This run uses the IHP SG13G2 PDK with a modified .lib file. The gates' delay, capacitance and power values were changed, so the results differ from those of the original IHP SG13G2. The other PDK files (.lef, .gds, wire RC) are unchanged.

<file path="config.mk">
export PLATFORM = ihp-sg13g2
export DESIGN_NAME = chunked_serial_adder
export DESIGN_NICKNAME = d
export VERILOG_FILES = /design/src/rtl/chunked_serial_adder.sv
export SDC_FILE = /design/constraint.sdc
export NUM_CORES = 1
export LEC_CHECK = 0
export BUFFER_PORTS_ARGS = -buffer_cell sg13g2_buf_2
export CAP_MARGIN = 20
export CORE_ASPECT_RATIO = 2
export CORE_MARGIN = 20
export CORE_UTILIZATION = 54
export DETAILED_ROUTE_END_ITERATION = 6
export GPL_TIMING_DRIVEN = 0
export HOLD_SLACK_MARGIN = 0.12
export LIB_FILES = /design/modified/sg13g2_stdcell_typ_1p20V_25C.lib
export PLACE_DENSITY = 0.77
export SLEW_MARGIN = 25
export SYNTH_ARGS = -nofsm -noshare
export SYNTH_HDL_FRONTEND = slang
export SYNTH_SLANG_ARGS = --single-unit
</file>
<file path="constraint.sdc">
create_clock -name i_clk -period 1 [get_ports i_clk]
set_input_delay 0.1 -clock i_clk [delete_from_list [all_inputs] [get_ports i_clk]]
set_output_delay 0.1 -clock i_clk [all_outputs]
set_load 0.1 [all_outputs]
</file>
<file path="src/rtl/chunked_serial_adder.sv">
// Multi-cycle carry-propagate adder: WIDTH-bit a+b+cin computed CHUNK bits per clock.
// Define ADDER_OVF_EN to add the signed-overflow output o_ovf.
module chunked_serial_adder #(
    parameter int WIDTH = 16,
    parameter int CHUNK = 4
) (
    input  logic             i_clk,
    input  logic             i_rst_n,
    input  logic             i_in_valid,
    output logic             o_in_ready,
    input  logic [WIDTH-1:0] i_a,
    input  logic [WIDTH-1:0] i_b,
    input  logic             i_cin,
    output logic             o_out_valid,
    input  logic             i_out_ready,
    output logic [WIDTH-1:0] o_sum,
    output logic             o_cout,
`ifdef ADDER_OVF_EN
    output logic             o_ovf,
`endif
    output logic [1:0]       o_dbg_state
);

    localparam int N     = WIDTH / CHUNK;
    localparam int IDX_W = (N > 1) ? $clog2(N) : 1;

    typedef enum logic [1:0] {
        S_IDLE = 2'd0,
        S_RUN  = 2'd1,
        S_DONE = 2'd2
    } state_t;

    // Handshakes: a transfer happens on a rising edge where valid and ready are both 1;
    // in_ready is high only in IDLE and out_valid only in DONE, so the two never coincide.

    state_t           r_state;
    state_t           w_next_state;
    logic [WIDTH-1:0] r_a;
    logic [WIDTH-1:0] r_b;
    logic [WIDTH-1:0] r_sum;
    logic             r_carry;
    logic             r_cout;
    logic [IDX_W-1:0] r_idx;
    logic [CHUNK:0]   w_chunk_sum;
    logic [WIDTH-1:0] w_chunk_ext;
    logic [WIDTH-1:0] w_sum_next;
    logic             w_last;
    logic             w_accept;

    assign w_chunk_sum = {1'b0, r_a[CHUNK-1:0]} + {1'b0, r_b[CHUNK-1:0]}
                       + {{CHUNK{1'b0}}, r_carry};
    assign w_chunk_ext = WIDTH'(w_chunk_sum[CHUNK-1:0]);
    // Chunks enter at the MSB end so the first (lowest) chunk ends up at bit 0.
    assign w_sum_next  = (r_sum >> CHUNK) | (w_chunk_ext << (WIDTH - CHUNK));
    assign w_last      = (r_idx == IDX_W'(N - 1));

    assign o_in_ready  = (r_state == S_IDLE);
    assign o_out_valid = (r_state == S_DONE);
    assign o_sum       = r_sum;
    assign o_cout      = r_cout;
    assign o_dbg_state = r_state;

    always_comb begin
        w_next_state = r_state;
        w_accept     = 1'b0;
        case (r_state)
            S_IDLE: begin
                if (i_in_valid) begin
                    w_accept     = 1'b1;
                    w_next_state = S_RUN;
                end
            end
            S_RUN: begin
                if (w_last) begin
                    w_next_state = S_DONE;
                end
            end
            S_DONE: begin
                if (i_out_ready) begin
                    w_next_state = S_IDLE;
                end
            end
            default: w_next_state = S_IDLE;
        endcase
    end

    always_ff @(posedge i_clk or negedge i_rst_n) begin
        if (!i_rst_n) begin
            r_state <= S_IDLE;
            r_a     <= '0;
            r_b     <= '0;
            r_sum   <= '0;
            r_carry <= 1'b0;
            r_cout  <= 1'b0;
            r_idx   <= '0;
        end else begin
            r_state <= w_next_state;
            if (w_accept) begin
                r_a     <= i_a;
                r_b     <= i_b;
                r_carry <= i_cin;
                r_idx   <= '0;
            end else if (r_state == S_RUN) begin
                r_a     <= r_a >> CHUNK;
                r_b     <= r_b >> CHUNK;
                r_sum   <= w_sum_next;
                r_carry <= w_chunk_sum[CHUNK];
                if (w_last) begin
                    r_cout <= w_chunk_sum[CHUNK];
                end else begin
                    r_idx  <= r_idx + IDX_W'(1);
                end
            end
        end
    end

`ifdef ADDER_OVF_EN
    logic r_ovf;
    logic w_carry_into_msb;

    // Carry into the top bit is recovered from the top bit's own sum: c = a ^ b ^ s.
    assign w_carry_into_msb = r_a[CHUNK-1] ^ r_b[CHUNK-1] ^ w_chunk_sum[CHUNK-1];
    assign o_ovf            = r_ovf;

    always_ff @(posedge i_clk or negedge i_rst_n) begin
        if (!i_rst_n) begin
            r_ovf <= 1'b0;
        end else if ((r_state == S_RUN) && w_last) begin
            r_ovf <= w_carry_into_msb ^ w_chunk_sum[CHUNK];
        end
    end
`endif

endmodule

</file>
<file path="ihp-sg13g2_excerpts/config.mk">
# Excerpt of ihp-sg13g2/config.mk
# A value set with ?= is a default, which the design's own settings replace.
export DONT_USE_CELLS += \
sg13g2_lgcp_1 \
sg13g2_sighold \
sg13g2_slgcp_1 \
sg13g2_dfrbp_2
export MIN_ROUTING_LAYER    ?= Metal2
export MAX_ROUTING_LAYER    ?= Metal5
</file>
<file path="ihp-sg13g2_excerpts/tech.lef">
# Excerpt of ihp-sg13g2/lef/sg13g2_tech.lef
LAYER Metal2
  TYPE ROUTING ;
  DIRECTION VERTICAL ;
  PITCH 0.48 ;
  WIDTH 0.20 ;
END Metal2
LAYER Metal3
  TYPE ROUTING ;
  DIRECTION HORIZONTAL ;
  PITCH 0.42 ;
  WIDTH 0.20 ;
END Metal3
LAYER Metal4
  TYPE ROUTING ;
  DIRECTION VERTICAL ;
  PITCH 0.48 ;
  WIDTH 0.20 ;
END Metal4
LAYER Metal5
  TYPE ROUTING ;
  DIRECTION HORIZONTAL ;
  PITCH 0.42 ;
  WIDTH 0.20 ;
END Metal5
# Excerpt of ihp-sg13g2/lef/sg13g2_stdcell.lef
SITE CoreSite
  CLASS CORE ;
  SIZE 0.48 BY 3.78 ;
END CoreSite
</file>
<file path="ihp-sg13g2_excerpts/setRC.tcl">
# Excerpt of ihp-sg13g2/setRC.tcl
# Resistance in kohm and capacitance in pF, per um of wire. Final timing uses extracted values instead.
set_layer_rc -layer Metal2 -resistance 2.53519E-03 -capacitance 1.69121E-04
set_layer_rc -layer Metal3 -resistance 1.54329E-03 -capacitance 1.82832E-04
set_layer_rc -layer Metal4 -resistance 6.31424E-04 -capacitance 1.66454E-04
set_layer_rc -layer Metal5 -resistance 6.84051E-04 -capacitance 8.57431E-05
set_wire_rc -signal -resistance 2.07259E-03 -capacitance 1.73072E-04
set_wire_rc -clock -resistance 2.48603E-03 -capacitance 1.44812E-04
</file>
<file path="ihp-sg13g2_excerpts/modified/cells.lib">
/* modified .lib (not the original values) */
/* Excerpt of the modified library that the flow read. It holds, for a selection of cell families,
   the type with the most total area after synthesis (run 1). It also covers part of the worst setup
   path after layout (run 1). Delay tables are given for some arcs of that path, cut to the rows and
   columns near its slews and loads. Of an arc's conditions, only those that set its delay on the
   path are kept. The other tables are samples, cut to their first index points. Other cells,
   attributes and tables are omitted. */
/* /design/modified/sg13g2_stdcell_typ_1p20V_25C.lib (modified) */
library (sg13g2_stdcell_typ_1p20V_25C) {
  delay_model : table_lookup;
  capacitive_load_unit (1,pf);
  leakage_power_unit : "1pW";
  time_unit : "1ns";
  voltage_unit : "1V";
  nom_voltage : 1.2;
  power_lut_template (POWER_7x7ds1) {
    variable_1 : input_transition_time;
    variable_2 : total_output_net_capacitance;
  }
  lu_table_template (TIMING_DELAY_7x7ds1) {
    variable_1 : input_net_transition;
    variable_2 : total_output_net_capacitance;
  }
  power_lut_template (passive_POWER_7x1ds1) {
    variable_1 : input_transition_time;
  }
  cell (sg13g2_a21o_2) {
    area : 14.5152;
    pin (X) {
      direction : "output";
      function : "((A1*A2)+B1)";
      timing () {
        related_pin : "B1";
        timing_sense : positive_unate;
        timing_type : combinational;
        when : "(A1 * !A2)";
        cell_fall (TIMING_DELAY_7x7ds1) {
          index_1 ("0.0186, 0.0966, 0.174");
          index_2 ("0.001, 0.0468, 0.078");
          values ( \
            "0.125001, 0.208425, 0.248952", \
            "0.161936, 0.245717, 0.286496", \
            "0.192444, 0.277491, 0.31836" \
          );
        }
      }
    }
    pin (A1) {
      direction : "input";
      capacitance : 0.00359443;
    }
    pin (A2) {
      direction : "input";
      capacitance : 0.00358655;
    }
    pin (B1) {
      direction : "input";
      capacitance : 0.00340818;
    }
  }
  cell (sg13g2_a221oi_1) {
    area : 14.5152;
    pin (Y) {
      direction : "output";
      function : "!((A1*A2)+(B1*B2)+C1)";
      timing () {
        related_pin : "B1";
        timing_sense : negative_unate;
        timing_type : combinational;
        when : "(A1 * !A2 * B2 * !C1)";
        cell_rise (TIMING_DELAY_7x7ds1) {
          index_1 ("0.0186, 0.0966, 0.174");
          index_2 ("0.001, 0.0234, 0.039");
          values ( \
            "0.10307, 0.319931, 0.46849", \
            "0.131873, 0.352026, 0.50123", \
            "0.152913, 0.38007, 0.529649" \
          );
        }
      }
      timing () {
        related_pin : "C1";
        timing_sense : negative_unate;
        timing_type : combinational;
        when : "(A1 * !A2 * !B1 * !B2)";
        cell_fall (TIMING_DELAY_7x7ds1) {
          index_1 ("0.0966, 0.174, 0.3294");
          index_2 ("0.001, 0.0234");
          values ( \
            "0.0542568, 0.133039", \
            "0.0689586, 0.170936", \
            "0.088158, 0.228102" \
          );
        }
      }
    }
    pin (A1) {
      direction : "input";
      capacitance : 0.00367852;
    }
    pin (A2) {
      direction : "input";
      capacitance : 0.00372306;
    }
    pin (B1) {
      direction : "input";
      capacitance : 0.00362642;
    }
    pin (B2) {
      direction : "input";
      capacitance : 0.00374553;
    }
    pin (C1) {
      direction : "input";
      capacitance : 0.00354132;
    }
  }
  cell (sg13g2_a22oi_1) {
    area : 10.8486;
    cell_leakage_power : 106.926;
    pin (Y) {
      direction : "output";
      function : "!((A1*A2)+(B1*B2))";
      internal_power () {
        related_pin : "B2";
        rise_power (POWER_7x7ds1) {
          index_1 ("0.0186, 0.0966, 0.174");
          index_2 ("0.001, 0.0234, 0.039");
          values ( \
            "0.00154933, 0.00169563, 0.00168857", \
            "0.00139079, 0.00156025, 0.00159642", \
            "0.00142216, 0.00154863, 0.00154352" \
          );
        }
      }
    }
    pin (A1) {
      direction : "input";
      capacitance : 0.00384848;
    }
    pin (A2) {
      direction : "input";
      capacitance : 0.00383866;
    }
    pin (B1) {
      direction : "input";
      capacitance : 0.00376696;
    }
    pin (B2) {
      direction : "input";
      capacitance : 0.00373908;
    }
  }
  cell (sg13g2_and2_1) {
    area : 9.072;
    cell_leakage_power : 200.911;
    pin (X) {
      direction : "output";
      function : "(A*B)";
      timing () {
        related_pin : "A";
        timing_sense : positive_unate;
        timing_type : combinational;
        cell_rise (TIMING_DELAY_7x7ds1) {
          index_1 ("0.0186, 0.0966");
          index_2 ("0.001, 0.0234");
          values ( \
            "0.0510491, 0.104013", \
            "0.0758351, 0.129549" \
          );
        }
      }
    }
    pin (A) {
      direction : "input";
      capacitance : 0.0033816;
    }
    pin (B) {
      direction : "input";
      capacitance : 0.00337304;
    }
  }
  cell (sg13g2_buf_2) {
    area : 9.072;
    cell_leakage_power : 168.837;
    pin (X) {
      direction : "output";
      function : "A";
      timing () {
        related_pin : "A";
        timing_sense : positive_unate;
        timing_type : combinational;
        cell_rise (TIMING_DELAY_7x7ds1) {
          index_1 ("0.0186, 0.0966, 0.174");
          index_2 ("0.001, 0.0468, 0.078");
          values ( \
            "0.045976, 0.103486, 0.139373", \
            "0.0766769, 0.135073, 0.170921", \
            "0.0965411, 0.156152, 0.192055" \
          );
        }
      }
    }
    pin (A) {
      direction : "input";
      capacitance : 0.00264545;
    }
  }
  cell (sg13g2_dfrbpq_1) {
    area : 48.9888;
    cell_leakage_power : 714.722;
    pin (Q) {
      direction : "output";
      function : "IQ";
    }
    pin (CLK) {
      direction : "input";
      capacitance : 0.00271429;
      internal_power () {
        rise_power (passive_POWER_7x1ds1) {
          index_1 ("0.0186, 0.0966, 0.174");
          values ( \
            "0.0114887, 0.0110869, 0.0111144" \
          );
        }
      }
    }
    pin (D) {
      direction : "input";
      capacitance : 0.00139123;
    }
    pin (RESET_B) {
      direction : "input";
      capacitance : 0.00498493;
    }
    ff (IQ,IQN) {
      clear : "RESET_B'";
      clocked_on : "CLK";
      next_state : "D";
    }
  }
  cell (sg13g2_dfrbpq_2) {
    area : 50.8032;
    pin (Q) {
      direction : "output";
      function : "IQ";
      timing () {
        related_pin : "CLK";
        timing_sense : non_unate;
        timing_type : rising_edge;
        cell_fall (TIMING_DELAY_7x7ds1) {
          index_1 ("0.0186, 0.0966");
          index_2 ("0.001, 0.0468");
          values ( \
            "0.188479, 0.258961", \
            "0.230941, 0.301342" \
          );
        }
      }
    }
    pin (CLK) {
      direction : "input";
      capacitance : 0.00272348;
    }
    pin (D) {
      direction : "input";
      capacitance : 0.00139481;
    }
    pin (RESET_B) {
      direction : "input";
      capacitance : 0.00502811;
    }
    ff (IQ,IQN) {
      clear : "RESET_B'";
      clocked_on : "CLK";
      next_state : "D";
    }
  }
  cell (sg13g2_inv_1) {
    area : 5.4432;
    cell_leakage_power : 83.7943;
    pin (Y) {
      direction : "output";
      function : "!(A)";
      timing () {
        related_pin : "A";
        timing_sense : negative_unate;
        timing_type : combinational;
        cell_rise (TIMING_DELAY_7x7ds1) {
          index_1 ("0.0186, 0.0966, 0.174");
          index_2 ("0.001, 0.0234");
          values ( \
            "0.0127501, 0.0526361", \
            "0.0246967, 0.078975", \
            "0.0306648, 0.0998386" \
          );
        }
      }
    }
    pin (A) {
      direction : "input";
      capacitance : 0.00263805;
    }
  }
  cell (sg13g2_mux2_1) {
    area : 18.144;
    cell_leakage_power : 342.411;
    pin (X) {
      direction : "output";
      function : "(!S*A0)+(S*A1)";
      timing () {
        related_pin : "A0";
        timing_sense : positive_unate;
        timing_type : combinational;
        cell_rise (TIMING_DELAY_7x7ds1) {
          index_1 ("0.0186, 0.0966, 0.174");
          index_2 ("0.001, 0.0234, 0.039");
          values ( \
            "0.0832059, 0.157582, 0.204333", \
            "0.120608, 0.195335, 0.242187", \
            "0.14606, 0.221728, 0.26873" \
          );
        }
      }
    }
    pin (A0) {
      direction : "input";
      capacitance : 0.00383716;
    }
    pin (A1) {
      direction : "input";
      capacitance : 0.00398076;
    }
    pin (S) {
      direction : "input";
      capacitance : 0.00696943;
    }
  }
  cell (sg13g2_nand2_1) {
    area : 7.2576;
    cell_leakage_power : 110.494;
    pin (Y) {
      direction : "output";
      function : "!(A*B)";
      timing () {
        related_pin : "A";
        timing_sense : negative_unate;
        timing_type : combinational;
        cell_rise (TIMING_DELAY_7x7ds1) {
          index_1 ("0.0186, 0.0966");
          index_2 ("0.001, 0.0234, 0.039");
          values ( \
            "0.0197647, 0.0755685, 0.113184", \
            "0.0380239, 0.112676, 0.151633" \
          );
        }
      }
      internal_power () {
        related_pin : "B";
        rise_power (POWER_7x7ds1) {
          index_1 ("0.0186, 0.0966");
          index_2 ("0.001, 0.0234, 0.039");
          values ( \
            "0.00140025, 0.00150616, 0.00148844", \
            "0.00129074, 0.00140844, 0.00141217" \
          );
        }
      }
    }
    pin (A) {
      direction : "input";
      capacitance : 0.00297251;
    }
    pin (B) {
      direction : "input";
      capacitance : 0.00306746;
    }
  }
  cell (sg13g2_nor2_2) {
    area : 10.8864;
    cell_leakage_power : 212.302;
    pin (Y) {
      direction : "output";
      function : "!(A+B)";
    }
    pin (A) {
      direction : "input";
      capacitance : 0.00678988;
    }
    pin (B) {
      direction : "input";
      capacitance : 0.00655705;
    }
  }
  cell (sg13g2_nor3_2) {
    area : 16.3296;
    pin (Y) {
      direction : "output";
      function : "!(A+B+C)";
      timing () {
        related_pin : "B";
        timing_sense : negative_unate;
        timing_type : combinational;
        cell_fall (TIMING_DELAY_7x7ds1) {
          index_1 ("0.0186, 0.0966, 0.174");
          index_2 ("0.001, 0.0468");
          values ( \
            "0.0200171, 0.0608591", \
            "0.0408196, 0.0969499", \
            "0.0524344, 0.124506" \
          );
        }
      }
    }
    pin (A) {
      direction : "input";
      capacitance : 0.00673884;
    }
    pin (B) {
      direction : "input";
      capacitance : 0.00672961;
    }
    pin (C) {
      direction : "input";
      capacitance : 0.00651906;
    }
  }
  cell (sg13g2_o21ai_1) {
    area : 9.072;
    cell_leakage_power : 92.4472;
    pin (Y) {
      direction : "output";
      function : "!((A1+A2)*B1)";
      timing () {
        related_pin : "A1";
        timing_sense : negative_unate;
        timing_type : combinational;
        cell_rise (TIMING_DELAY_7x7ds1) {
          index_1 ("0.0186, 0.0966, 0.174");
          index_2 ("0.001, 0.0234");
          values ( \
            "0.0655047, 0.219154", \
            "0.0934413, 0.250911", \
            "0.111606, 0.27809" \
          );
        }
      }
    }
    pin (A1) {
      direction : "input";
      capacitance : 0.00404586;
    }
    pin (A2) {
      direction : "input";
      capacitance : 0.00400872;
    }
    pin (B1) {
      direction : "input";
      capacitance : 0.00385156;
    }
  }
  cell (sg13g2_or2_1) {
    area : 9.072;
    cell_leakage_power : 117.193;
    pin (X) {
      direction : "output";
      function : "(A+B)";
      timing () {
        related_pin : "A";
        timing_sense : positive_unate;
        timing_type : combinational;
        cell_rise (TIMING_DELAY_7x7ds1) {
          index_1 ("0.0186, 0.0966, 0.174");
          index_2 ("0.001, 0.0234, 0.039");
          values ( \
            "0.0580577, 0.126011, 0.170747", \
            "0.0963363, 0.164829, 0.209619", \
            "0.121022, 0.19041, 0.235158" \
          );
        }
      }
    }
    pin (A) {
      direction : "input";
      capacitance : 0.002765;
    }
    pin (B) {
      direction : "input";
      capacitance : 0.00257277;
    }
  }
  cell (sg13g2_xor2_1) {
    area : 14.5152;
    cell_leakage_power : 221.78;
    pin (X) {
      direction : "output";
      function : "(A^B)";
      timing () {
        related_pin : "A";
        timing_sense : non_unate;
        timing_type : combinational;
        cell_rise (TIMING_DELAY_7x7ds1) {
          index_1 ("0.0186, 0.0966, 0.174");
          index_2 ("0.001, 0.0234");
          values ( \
            "0.0563772, 0.18304", \
            "0.083846, 0.214816", \
            "0.100656, 0.241565" \
          );
        }
      }
    }
    pin (A) {
      direction : "input";
      capacitance : 0.0052282;
    }
    pin (B) {
      direction : "input";
      capacitance : 0.00467341;
    }
  }
}
</file>
# results with the modified .lib
; ---- Word level (Yosys, flattened, before mapping)
; Index checks and enable logic that the tools add are counted.
[totals]
reg_bits = 54
output_inout_bits = 21
word_cells = 40
[classes]
addsub = 3
n_eq_ne = 7
mux = 15
bitwise_logic = 2
n_reduce_logical = 6
[ops]
columns = operator, count
row1 = $mux 16, 4
row2 = $or 12x16->16, 1
row3 = $mux 2, 6
row4 = $pmux 2 s3, 1
row5 = $reduce_and 3->1, 2
row6 = $add 4x4->5, 1
row7 = $add 5x1->5, 1
row8 = $eq 2x2->1 const B, 2
row9 = $mux 1, 4
row10 = $ne 2x1->1 const B, 2
row11 = $ne 2x2->1 const B, 2
row12 = $reduce_and 2->1, 2
row13 = $add 2x1->2 const B, 1
row14 = $eq 2x1->1 const B, 1
row15 = $logic_not 2->1, 1
row16 = $reduce_bool 2->1, 1
row17 = $not 1->1, 1

; ---- Logic depth before layout (Yosys ltp)
; Gate-level depths: netlist (run 1).
[depth]
depth_word = 4
ltp_mapped = 7
ltp_nobuf = 5

; ---- Worst setup path before layout (run 1)
; No wires, ideal clock.
[synth_path]
path_type = register -> register
start = register r_state[1] (netlist: o_dbg_state[1])
end = register r_state[1] (netlist: o_dbg_state[1])
t_arrival_ns = 1.294
t_required_ns = 0.866
path_slack_ns = -0.429
stages_incl_launch_ff = 4
period_less_slack_ns = 1.429
path_cell_list = dfrbpq_1 -> nor2b_1 -> nand2b_1 -> nand2_1
[synth_between]
elab_chain_len = 3
elab_cells_between_ends = 8
classes_between = eq/ne (5) / mux (1) / reduce/logical (2)
[synth_rtl]
columns = element, line_no
row1 = from (decl), 36  ; state_t r_state;
row2 = from (signal assigned), 97  ; r_state <= w_next_state;
row3 = $eq 2x2->1 (*), --
row4 = net o_out_valid, 14  ; output logic o_out_valid,
row5 = $ne 2x1->1 (no line), --
row6 = $reduce_and 3->1 (no line), --
; Mark *: on every way through the listed nets, which the timed path passes. The rest lies on a longest branch.
; A chain may end at the register's enable or synchronous reset.

; ---- Worst setup path in the final report (run 1)
[layout_path]
start = register r_a[0]
end = register r_carry
[layout_between]
elab_chain_len = 4
[layout_rtl]
columns = element, line_no
row1 = from (decl), 38  ; logic [WIDTH-1:0] r_a;
row2 = from (signal assigned), 99  ; r_a <= i_a;
row3 = from (signal assigned), 104  ; r_a <= r_a >> CHUNK;
row4 = $add 4x4->5, 50  ; assign w_chunk_sum = {1'b0, r_a[CHUNK-1:0]} + {1'b0, r_b[CHUNK-1:0]}
row5 = $add 5x1->5, 51  ; + {{CHUNK{1'b0}}, r_carry};
row6 = $mux 1, 103  ; end else if (r_state == S_RUN) begin
row7 = $mux 1, 98  ; if (w_accept) begin
row8 = to (signal assigned), 101  ; r_carry <= i_cin;
row9 = to (signal assigned), 107  ; r_carry <= w_chunk_sum[CHUNK];
row10 = to (decl), 41  ; logic r_carry;
; Every way passes these cells. The select of a mux whose other input is x is not followed.

; ---- Cells and area after synthesis (run 1), for the excerpt's cell types
[synth_cells_by_type]
columns = lib_cell, count, area_um2
row1 = dfrbpq_1, 54, 2645.4
row2 = nand2_1, 70, 508.0
row3 = a22oi_1, 25, 271.2
row4 = mux2_1, 12, 217.7
row5 = o21ai_1, 14, 127.0
row6 = buf_2, 9, 81.6
row7 = a221oi_1, 4, 58.1
row8 = xor2_1, 4, 58.1
row9 = inv_1, 6, 32.7
row10 = nor2_2, 3, 32.7
row11 = and2_1, 3, 27.2
row12 = or2_1, 2, 18.1
row13 = nor3_2, 1, 16.3
row14 = a21o_2, 1, 14.5
row15 = types not in the excerpt (13), 27, 290.3
row16 = total, 235, 4399.0

; ---- Cell delays on the worst setup path of the routed design (run 1)
; Extracted parasitics: loads include the wires, and delays are computed at the effective capacitance, not at the whole load.
[layout_launch]
path_type = register -> register
launch_clk_at_ns = 0.1851
[layout_path_arcs]
columns = lib_cell, arc, edge_in_out, input_wire_delay_ns, input_transition_ns, load_cap_pF, arc_delay_ns
row1 = dfrbpq_2, CLK->Q, rise->fall, 0.0000, 0.0419, 0.0289, 0.2438
row2 = a21oi_2, A1->Y, fall->rise, 0.0004, 0.0641, 0.0074, 0.0829
row3 = nor3_2, B->Y, rise->fall, 0.0000, 0.0659, 0.0150, 0.0479
row4 = a21o_2, B1->X, fall->fall, 0.0001, 0.0327, 0.0190, 0.1644
row5 = a221oi_1, B1->Y, fall->rise, 0.0001, 0.0572, 0.0087, 0.1924
row6 = a221oi_1, C1->Y, rise->fall, 0.0001, 0.1852, 0.0028, 0.0787
[layout_path_end]
t_arrival_ns = 0.9960
t_required_ns = 1.0406
path_slack_ns = 0.0446

# results with the modified .lib
==> summary.log, run 1 <==
[pwr] switching power total 4075 uW
[synth] most area-consuming cells after synthesis dfrbpq_1 (60%), nand2_1 (12%), a22oi_1 (6.2%)
[die] height of the die 167.7 um
[route] drt drc 0
[sta] largest clock skew in the final design 0.004097 ns
[grt] antenna violations before repair 0
[layout] final net count 402
[grt] global routing Metal2 resource utilization 24.41%
[synth] most instantiated library cell after synthesis nand2_1
[place] count of buffers from port buffering 57
[pwr] Power per Cell Area 1756 nW/um2
[run_status] result of the run finished, final reports clean
[clocking] H-tree levels 3
[synth] Netlist Area Pre-Place 4400 um2
[clocking] Clk Tree Root Cell buf_4
[layout] Layout area overhead 35.83%
[pwr] share of total power in the clock network 7.8%
[clocking] number of sinks on the clock net 54
[sta] Hold Violations, Final 0
[synth] share of synthesized area occupied by flip-flops and latches 60.14%
[pwr] sequential share of power 49.2%
[critical_path] Worst EP arrival 1.00 ns
[route] drt first pass iters 4
[synth] syn nets 272
[layout] post-route insts no fill 370
[clocking] Worst-Skew Late Latency 0.19 ns
[sta] number of max-fanout violations in the final report 0
[place] placed wire-length estimate 7.227 mm
[critical_path] highest net fanout along the worst path 5
[critical_path] kind of end point of the critical path register
[sta] minimum clock period after layout 0.9554 ns
[synth] portion of synthesized cell area occupied by the leading cell type 60.14%
[clocking] number of clock buffers inserted by TritonCTS 9
[sta] worst path setup slack after routing 0.04459 ns
[grt] GR Util All Layers 8.105%
[clocking] TritonCTS clock tree done
[die] area of the die 17410 um2
[place] cell count after placement 313
[pwr] net switching fraction of the power 38.84%
[synth] number of synthesized register bits 54
[route] number of vias in the routed layout 2192
[sta] transition at the pin with the smallest max-transition slack 0.1918 ns
[critical_path] required time worst endpoint 1.04 ns
[grt] GR peak layer Metal2
[die] Placement Rows 33
[flow_run] Max Cap Violations 0
[synth] number of warnings printed during yosys synthesis 1
[sta] Worst Hold Margin 0.1293 ns
[grt] Metal3 usage 9.902%
[die] placeable core area 7904 um2
[sta] Highest Clock Rate 1047 MHz
[grt] first-pass GRT wire length 14.79 mm
[pwr] sum of internal, switching and leakage power 10490 uW
[min_path] worst hold path startpoint i_b[0]
[grt] via count of the first global-routing pass 2112
[min_path] class of the most critical hold timing path input pin to register
[die] number of I/O pins 58
[synth] library cell occupying the most area in the post-synthesis netlist dfrbpq_1
[layout] multi-input gate area in the final layout 1589 um2
[place] Setup Slack @ Placement -0.2742 ns
[pwr] Leakage 0.1749 uW
[layout] fill cell count 333
[sta] final worst-path cycle share 95.54%
[synth] Post-Syn Instances 235
[die] total number of tap cells 0
[sta] Setup Viol. Count Final 0
[synth] commonest cells in the synthesized netlist nand2_1 (70), dfrbpq_1 (54), a22oi_1 (25)
[route] routed via count divided by cell count 5.924
[die] width of the chip 103.8 um
[critical_path] crit path launch type register
[synth] distinct cell type count after synthesis 27
[synth] primary flip-flop cell chosen by synthesis mapping dfrbpq_1
[clocking] clock transition time at the flip-flop clock pins of the worst setup and hold paths 0.04 ns
[layout] proportion of layout cells with a drive suffix above 1 29.46%
[synth] mean instance size in the synthesized netlist 18.72 um2
[pwr] Max VDD drop 0.01650 V
[layout] register area 2658 um2
[sta] unrepaired setup endpoints after global routing false
[pwr] internal power contribution 6418 uW
[sta] relative slew slack 92.35%
[route] post-detailed-route wirelength per cell 26.53 um
[layout] utilization of the core after routing 75.62%
[pwr] combinational cell fraction of total power 43.0%
[route] DRC marker count from the first detailed-route iteration 139
[critical_path] origin of the worst setup path r_a[0]
[route] residual antenna-violating net count after detailed routing 0
[sta] fin. max-slew vios 0
[grt] Global Route Metal4 Usage 0%
[grt] maximum number of pins on one net before global-route repair 9
[critical_path] worst reg2reg startpoint r_a[0]
[die] initial standard-cell utilization of the core 55.67%
[route] final wirelength 9.816 mm
[place] GP Congestion 0.4974
[grt] Overflow after GRT 0
[critical_path] Worst Setup Path Type register to register
[layout] number of antenna cells inserted 0
[clocking] number of buffers between clock root and the deepest sink 2
==> cell families after synthesis <==
group / share of synthesized area, %
AND/OR/NAND/NOR: 16.25
flip-flops: 60.14
AO/OA/AOI/OAI: 12.43
buffers and inverters: 3.918
multiplexers: 4.950
XOR/XNOR: 2.310
==> sequential cells by signal, summed over array words and instances (netlist names) <==
| name | cells |
|---|---|
| o_dbg_state | 2 |
| r_b | 16 |
| r_carry | 1 |
| o_cout | 1 |
| o_sum | 16 |
| r_a | 16 |
| r_idx | 2 |
==> routing by layer <==
layer | wire (um) | vias up
Metal1 | - | 1116
Metal2 | 5888 | 1003
Metal3 | 3452 | 73
Metal4 | 474 | 0
Metal5 | 0 | -
==> final timing paths <==
kind,to,slack [ns],cells after the start
max in group asynchronous,r_b[3],0.32,4
min reg2reg,r_a[7],0.31,2
min,r_b[0],0.13,3
max,r_carry,0.04,5
max reg2reg,r_carry,0.04,5
min in group asynchronous,r_a[3],0.35,3
==> critical path, cell delays in order, from the launching register on <==
cell and delay (ns):
dfrbpq_2 0.24, a21oi_2 0.08, nor3_2 0.05, a21o_2 0.16, a221oi_1 0.19, a221oi_1 0.08
==> layout by cell type (no fill, tap or decap), types with 2 or more instances in the layout <==
| cell | n |
|---|---|
| nor2_2 | 3 |
| a22oi_1 | 25 |
| buf_1 | 23 |
| nand3_1 | 2 |
| dfrbpq_2 | 7 |
| inv_1 | 6 |
| nand2b_1 | 2 |
| buf_8 | 3 |
| buf_4 | 19 |
| a221oi_1 | 4 |
| nor2_1 | 2 |
| nand2_1 | 70 |
| o21ai_1 | 14 |
| dlygate4sd3_1 | 33 |
| a21o_1 | 2 |
| mux2_1 | 12 |
| xor2_1 | 4 |
| nor2b_2 | 2 |
| dfrbpq_1 | 47 |
| xnor2_1 | 3 |
| buf_2 | 71 |
| and2_1 | 3 |
| or2_1 | 2 |
| a21oi_1 | 4 |
==> stage by stage <==
step,instance area [um2],setup TNS [ns]
2_1_floorplan,4443,-6.636
3_3_place_gp,4961,0
3_5_place_dp,5113,-5.283
4_1_cts,5904,0
5_1_grt,5977,0
6_report,5977,0
==> power by group through the flow <==
stage	clock network (uW)	logic, uW	registers (uW)
after floorplan	0	1930	6320
after global placement	0	3940	5160
after detailed placement	0	4190	5190
after CTS	831	4410	5150
after global routing	893	4850	5240
final	814	4520	5160
==> area by class of cell <==
type / count / share of cell area, %
flip-flops and latches: 54 / 44.47
clock buffers: 16 / 3.097
multi-input cells: 161 / 26.59
inverters: 6 / 0.5464
plain buffers: 13 / 2.732
repair buffers: 120 / 22.56
==> what timing repair did <==
item	in CTS	in global routing
endpoints found under the hold margin	33	0
hold buffers	33	0
pin swaps	1	2
endpoints found under the setup margin	40	40
setup buffers	4	5
gates resized for setup	12	15
Power figures use the tool's default switching activity.
==> run 2: changes to the inputs <==
--- a/config.mk
+++ b/config.mk
@@ -14,7 +14,7 @@
 export GPL_TIMING_DRIVEN = 0
 export HOLD_SLACK_MARGIN = 0.12
 export LIB_FILES = /design/modified/sg13g2_stdcell_typ_1p20V_25C.lib
-export PLACE_DENSITY = 0.77
+export PLACE_DENSITY = 0.81
 export SLEW_MARGIN = 25
 export SYNTH_ARGS = -nofsm -noshare
 export SYNTH_HDL_FRONTEND = slang
# results with the modified .lib
==> run 2 against run 1 <==
Effect of this change: first-iteration DRC count rose by 65%; combinational power increased by 3%; final area up 1.4%; critical path type unchanged; largest power group unchanged.
==> summary.log, run 2 (same netlist as run 1, synthesis figures left out) <==
[die] number of I/O pins 58 [unchanged]
[critical_path] setup slack, reg-to-reg 0.02 ns [-0.03 ns]
[sta] worst path setup slack after routing 0.01951 ns [-0.02508 ns]
[grt] GR Util All Layers 8.627% [+0.52 points]
[layout] proportion of layout cells with a drive suffix above 1 29.52% [+0.062 points]
[critical_path] highest net fanout along the worst path 4 [-1]
[pwr] Power per Cell Area 1762 nW/um2 [+0.38%]
[critical_path] kind of end point of the critical path register
[sta] minimum clock period after layout 0.9805 ns [+0.02508 ns]
[grt] first-pass GRT wire length 15.80 mm [+6.8%]
[layout] fill cell count 315 [-5.4%]
[layout] number of antenna cells inserted 0 [unchanged]
[layout] Layout area overhead 37.69%
[layout] most frequent cells in the layout nand2_1 (70), buf_2 (68), dfrbpq_1 (47), dlygate4sd3_1 (34), buf_1 (27)
[grt] Overflow after GRT 0 [unchanged]
[route] number of vias in the routed layout 2276 [+3.8%]
[critical_path] crit path launch type register
[clocking] number of sinks on the clock net 54 [unchanged]
[pwr] switching power total 4194 uW [+2.9%]
[clocking] Worst-Skew Late Latency 0.19 ns [about the same]
[route] final wirelength 10.53 mm [+7.3%]
[die] width of the chip 103.8 um [unchanged]
[critical_path] Worst Setup Path Type register to register
[sta] fin. max-slew vios 0 [unchanged]
[clocking] H-tree levels 3 [unchanged]
[clocking] TritonCTS clock tree done
[sta] relative slew slack 91.27% [-1.1 points]
[grt] antenna violations before repair 0 [unchanged]
[sta] Hold Violations, Final 0 [unchanged]
[layout] final instance area 6058 um2 [+1.4%]
[place] placed wire-length estimate 7.501 mm [+3.8%]
[pwr] Max VDD drop 0.01817 V [+10%]
[die] initial standard-cell utilization of the core 55.67% [unchanged]
[clocking] Clk Tree Root Cell buf_4
[flow_run] Max Cap Violations 0 [unchanged]
[layout] most frequent standard cell in the layout excluding fill and tap cells nand2_1
[clocking] number of clock buffers inserted by TritonCTS 9 [unchanged]
[route] drt first pass iters 4 [unchanged]
[die] height of the die 167.7 um [unchanged]
[pwr] internal power contribution 6483 uW [+1.0%]
[layout] utilization of the core after routing 76.65% [+1.0 points]
[die] total number of tap cells 0 [unchanged]
[route] DRC marker count from the first detailed-route iteration 229 [+65%]
[pwr] share of total power in the clock network 7.8% [about the same]
[grt] maximum number of pins on one net before global-route repair 9 [unchanged]
[die] area of the die 17410 um2 [unchanged]
[clocking] clock transition time at the flip-flop clock pins of the worst setup and hold paths 0.04 ns [about the same]
[sta] number of max-fanout violations in the final report 0 [unchanged]
[place] Setup Slack @ Placement -0.2979 ns [-0.02369 ns]
[sta] transition at the pin with the smallest max-transition slack 0.2189 ns [+0.02708 ns]
[critical_path] Worst EP arrival 1.03 ns [+0.03 ns]
[die] Placement Rows 33 [unchanged]
[run_status] result of the run finished, final reports clean
[critical_path] required time worst endpoint 1.05 ns [about the same]
[pwr] sequential share of power 48.5% [-0.7 points]
[grt] via count of the first global-routing pass 2226 [+5.4%]
[pwr] Leakage 0.1754 uW [+0.27%]
[layout] final net count 408 [+1.5%]
[pwr] net switching fraction of the power 39.28% [+0.44 points]
[min_path] class of the most critical hold timing path input pin to register
[route] post-detailed-route wirelength per cell 28.00 um [+5.5%]
[route] routed via count divided by cell count 6.053 [+2.2%]
[place] instance area at placement 5120 um2 [+0.14%]
[place] GP Congestion 0.5097 [+2.5%]
[place] count of buffers from port buffering 57 [unchanged]
[clocking] number of buffers between clock root and the deepest sink 2 [unchanged]
[sta] Setup Viol. Count Final 0 [unchanged]
[sta] largest clock skew in the final design 0.006518 ns [+0.002422 ns]
[die] placeable core area 7904 um2 [unchanged]
[sta] Highest Clock Rate 1020 MHz [-2.6%]
[route] residual antenna-violating net count after detailed routing 0 [unchanged]
[pwr] combinational cell fraction of total power 43.7% [+0.7 points]
[route] drt drc 0 [unchanged]
[sta] final worst-path cycle share 98.05% [+2.5 points]
run 2: through the flow:
step	hold WS, ns	instances	TNS [ns]	total power (uW)
5_1_grt	0.1404	376	-0.004195	11160
3_3_place_gp	0.2515	292	-0.002153	9090
6_report	0.1482	376	0	10680
2_1_floorplan	0.1970	235	-6.636	8249
4_1_cts	0.1344	372	0	10490
3_5_place_dp	0.2569	314	-5.459	9417
run 2: power by group through the flow:
stage	clock network [uW]	registers, uW	logic, uW
6_report	836	5180	4660
5_1_grt	916	5260	4980
4_1_cts	839	5170	4490
3_5_place_dp	0	5200	4220
3_3_place_gp	0	5160	3930
2_1_floorplan	0	6320	1930
run 2: worst max-delay path, cell delays in order (launching register included):
cell,delay (ns)
dfrbpq_2,0.24
a21oi_2,0.09
nor3_2,0.05
a21o_2,0.16
a221oi_1,0.22
a221oi_1,0.08
run 2: layout make-up:
cell class                 instances  area (um2)  area share (%)
buffer                            14       188.7           3.115
clock buffer                      16       185.1           3.055
inverter                           6       32.66          0.5391
multi-input combinational        161        1595           26.33
sequential                        54        2658           43.88
timing repair buffer             125        1399           23.09
run 2: worst paths after layout:
| kind | cells after the start | from | to |
|---|---|---|---|
| worst min-delay path | 3 | i_b[0] | r_b[0] |
| worst max-delay path | 5 | r_b[0] | r_carry |
| max in group asynchronous | 4 | i_rst_n | o_sum[8] |
| worst max register to register | 5 | r_b[0] | r_carry |
| worst min register to register | 2 | r_b[5] | r_b[5] |
| min in group asynchronous | 2 | i_rst_n | r_b[2] |
run 2: what timing repair did:
item | CTS | global route
pin swaps | 1 | 1
setup endpoints to repair | 36 | 40
hold buffers | 34 | 0
hold endpoints to repair | 34 | 0
setup buffers | 8 | 4
gates resized for setup | 17 | 13
run 2: routing by layer:
layer | wire (um) | part of all wire, % | track usage, %
Metal2 | 5982 | 57 | 26.25
Metal5 | 0 | 0 | 0
Metal4 | 1064 | 10 | 1.003
Metal3 | 3482 | 33 | 9.588
==> run 3: changes to the inputs <==
--- a/config.mk
+++ b/config.mk
@@ -7,14 +7,17 @@
 export LEC_CHECK = 0
 export BUFFER_PORTS_ARGS = -buffer_cell sg13g2_buf_2
 export CAP_MARGIN = 20
+export CELL_PAD_IN_SITES_DETAIL_PLACEMENT = 1
+export CELL_PAD_IN_SITES_GLOBAL_PLACEMENT = 1
 export CORE_ASPECT_RATIO = 2
 export CORE_MARGIN = 20
-export CORE_UTILIZATION = 54
+export CORE_UTILIZATION = 43
 export DETAILED_ROUTE_END_ITERATION = 6
 export GPL_TIMING_DRIVEN = 0
 export HOLD_SLACK_MARGIN = 0.12
 export LIB_FILES = /design/modified/sg13g2_stdcell_typ_1p20V_25C.lib
-export PLACE_DENSITY = 0.81
+export PLACE_DENSITY_LB_ADDON = 0.1
+export REMOVE_ABC_BUFFERS = 1
 export SLEW_MARGIN = 25
 export SYNTH_ARGS = -nofsm -noshare
 export SYNTH_HDL_FRONTEND = slang
# results with the modified .lib
==> run 3 against run 2 <==
Effect of this change: utilization shrank 20 points; fmax shrank 0.31%; clock skew shrank 0.0036 ns; cell count shrank 9.6%; register-to-register slack is essentially flat; combinational power shrank 5.6%; critical endpoint is now o_cout; largest cell class unchanged.
==> summary.log, run 3 (same netlist as run 1, synthesis figures left out) <==
[route] routed via count divided by cell count 5.682 [-6.1%]
[critical_path] kind of cell with the highest combined delay on the critical path buffers and inverters
[sta] Hold Violations, Final 0 [unchanged]
[sta] relative slew slack 92.18% [+0.91 points]
[grt] first-pass GRT wire length 14.12 mm [-11%]
[route] residual antenna-violating net count after detailed routing 0 [unchanged]
[pwr] sequential share of power 48.5% [about the same]
[pwr] switching power total 4053 uW [-3.4%]
[critical_path] origin of the worst setup path o_dbg_state[0]
[critical_path] Worst setup endpoint o_cout
[clocking] number of sinks on the clock net 54 [unchanged]
[critical_path] FF-to-FF path depth 8 [+3]
[route] number of vias in the routed layout 1932 [-15%]
[clocking] TritonCTS clock tree done
[critical_path] Top cell by count, worst path buf_16
[sta] largest clock skew in the final design 0.002928 ns [-0.003591 ns]
[layout] Layout area overhead 28.12%
[route] final wirelength 9.443 mm [-10%]
[pwr] Power per Cell Area 1896 nW/um2 [+7.6%]
[critical_path] buffer and inverter count on the worst path 4 [+4]
[critical_path] Worst EP arrival 0.99 ns [-0.04 ns]
[clocking] number of buffers between clock root and the deepest sink 2 [unchanged]
[die] width of the chip 111.5 um [+7.4%]
[place] placed wire-length estimate 7.109 mm [-5.2%]
[sta] final worst-path cycle share 98.35% [+0.30 points]
[layout] final net count 377 [-7.6%]
[pwr] internal power contribution 6634 uW [+2.3%]
[place] GP Congestion 0.5102 [about the same]
[place] count of buffers from port buffering 57 [unchanged]
[die] height of the die 183.1 um [+9.2%]
[sta] Setup Viol. Count Final 0 [unchanged]
[grt] antenna violations before repair 0 [unchanged]
[die] area of the die 20420 um2 [+17%]
[die] number of I/O pins 58 [unchanged]
[critical_path] number of stages on the worst setup path 8 [+3]
[die] Placement Rows 37 [+12%]
[critical_path] worst reg2reg startpoint o_dbg_state[0]
[route] drt first pass iters 4 [unchanged]
[grt] GR Util All Layers 6.625% [-2.0 points]
[pwr] Leakage 0.2776 uW [+58%]
[layout] proportion of layout cells with a drive suffix above 1 29.71% [+0.18 points]
[clocking] Clk Tree Root Cell buf_8
[layout] number of antenna cells inserted 0 [unchanged]
[critical_path] setup slack, reg-to-reg 0.02 ns [about the same]
[pwr] combinational cell fraction of total power 41.1% [-2.6 points]
[pwr] share of total power in the clock network 10.3% [+2.5 points]
[layout] multi-input gate area in the final layout 1588 um2 [-0.46%]
[critical_path] sequence of cells on the critical path nor2b_2, buf_8, buf_16, buf_16, nand3_1, buf_4, a221oi_1, a21oi_1
[flow_run] Max Cap Violations 0 [unchanged]
[sta] number of max-fanout violations in the final report 0 [unchanged]
[route] post-detailed-route wirelength per cell 27.77 um [-0.81%]
[grt] maximum number of pins on one net before global-route repair 9 [unchanged]
[sta] setup TNS 0 ns [unchanged]
[critical_path] crit path launch type register
[pwr] Max VDD drop 0.03276 V [+80%]
[clocking] clock transition time at the flip-flop clock pins of the worst setup and hold paths 0.03 ns [about the same]
[route] DRC marker count from the first detailed-route iteration 81 [-65%]
[clocking] H-tree levels 3 [unchanged]
[die] total number of tap cells 0 [unchanged]
[min_path] class of the most critical hold timing path input pin to register
[run_status] result of the run finished, final reports clean
[layout] register area 2658 um2 [unchanged]
[clocking] Worst-Skew Late Latency 0.14 ns [-0.05 ns]
[die] initial standard-cell utilization of the core 44.28% [-11 points]
[grt] via count of the first global-routing pass 2041 [-8.3%]
[critical_path] delay of the slowest critical-path stage 0.23 ns [about the same]
[layout] fill cell count 668 [+110%]
[sta] unrepaired setup endpoints after global routing true
[clocking] number of clock buffers inserted by TritonCTS 9 [unchanged]
[critical_path] highest net fanout along the worst path 8 [+4]
[layout] most frequent standard cell in the layout excluding fill and tap cells nand2_1
[pwr] sum of internal, switching and leakage power 10690 uW [about the same]
[sta] minimum clock period after layout 0.9835 ns [+0.003046 ns]
[die] placeable core area 9936 um2 [+26%]
[sta] Highest Clock Rate 1017 MHz [-0.31%]
[sta] fin. max-slew vios 0 [unchanged]
[critical_path] Worst Setup Path Type register to register
[critical_path] slowest stage cell, crit path dfrbpq_2
[pwr] net switching fraction of the power 37.92% [-1.4 points]
[grt] Overflow after GRT 0 [unchanged]
[critical_path] kind of end point of the critical path register
[layout] most frequent cells in the layout nand2_1 (70), buf_2 (67), dfrbpq_1 (47), a22oi_1 (25), buf_1 (24)
[sta] transition at the pin with the smallest max-transition slack 0.1962 ns [-0.02271 ns]
[route] drt drc 0 [unchanged]
[critical_path] required time worst endpoint 1.00 ns [-0.05 ns]
[critical_path] RR Endpoint o_cout
[run 3: what timing repair did]
item                                    in CTS  in global routing
resized for setup                           18                 18
hold buffers                                10                  0
setup buffers                                5                  4
gates cloned                                 0                  0
hold endpoints to repair                    10                  0
endpoints found under the setup margin      42                 36
pin swaps                                    1                  2
[run 3: tightest hold or removal path: cells and delay by family]
kind	cells	cell delay, ns
buf+inv	1	0.04
simple gates	2	0.10
[run 3: power by group through the flow]
stage          sequential, uW  clock (uW)  combinational, uW
2_1_floorplan            6300           0               1720
3_3_place_gp             5110           0               3530
3_5_place_dp             5190           0               4000
4_1_cts                  5190        1120               4210
5_1_grt                  5280        1190               4770
6_report                 5190        1100               4400
[run 3: layout make-up]
| cell class | count | share of cell area, % |
|---|---|---|
| Clock buffer | 11 | 4.088 |
| Inverter | 6 | 0.5793 |
| Multi-Input combinational cell | 161 | 28.16 |
| Sequential cell | 54 | 47.15 |
| Timing Repair Buffer | 108 | 20.02 |
[run 3: per-stage QoR]
stage	util [%]	instances	hold WS (ns)	worst slack [ns]	cell area, um2
global route	56.74	340	0.1304	-0.03263	5637
CTS	55.55	336	0.1289	0.0005963	5519
floorplan	-	221	0.1921	-1.100	4260
detailed placement	50.49	311	0.2570	-0.4918	5017
global placement	48.08	278	0.2509	-1.309	4777
finish	56.74	340	0.1400	0.01647	5637
[run 3: worst min path at each step]
stage | endpoint | depth (start not counted) | startpoint | slack, ns
global route | o_dbg_state[1] | 3 | i_out_ready | 0.13
global placement | r_b[13] | 3 | i_b[13] | 0.25
finish | o_dbg_state[1] | 3 | i_out_ready | 0.14
CTS | o_dbg_state[1] | 3 | i_out_ready | 0.13
detailed placement | r_a[12] | 3 | i_a[12] | 0.26
floorplan | r_idx[0] | 1 | i_in_valid | 0.19
[run 3: layer usage]
| layer | part of all wire (%) | up-vias | global-route usage, % | routed length [um] |
|---|---|---|---|---|
| Metal1 | - | 1057 | - | - |
| Metal2 | 60 | 861 | 19.00 | 5678 |
| Metal3 | 39 | 14 | 8.795 | 3659 |
| Metal4 | 1.1 | 0 | 0 | 105 |
| Metal5 | 0 | - | 0 | 0 |
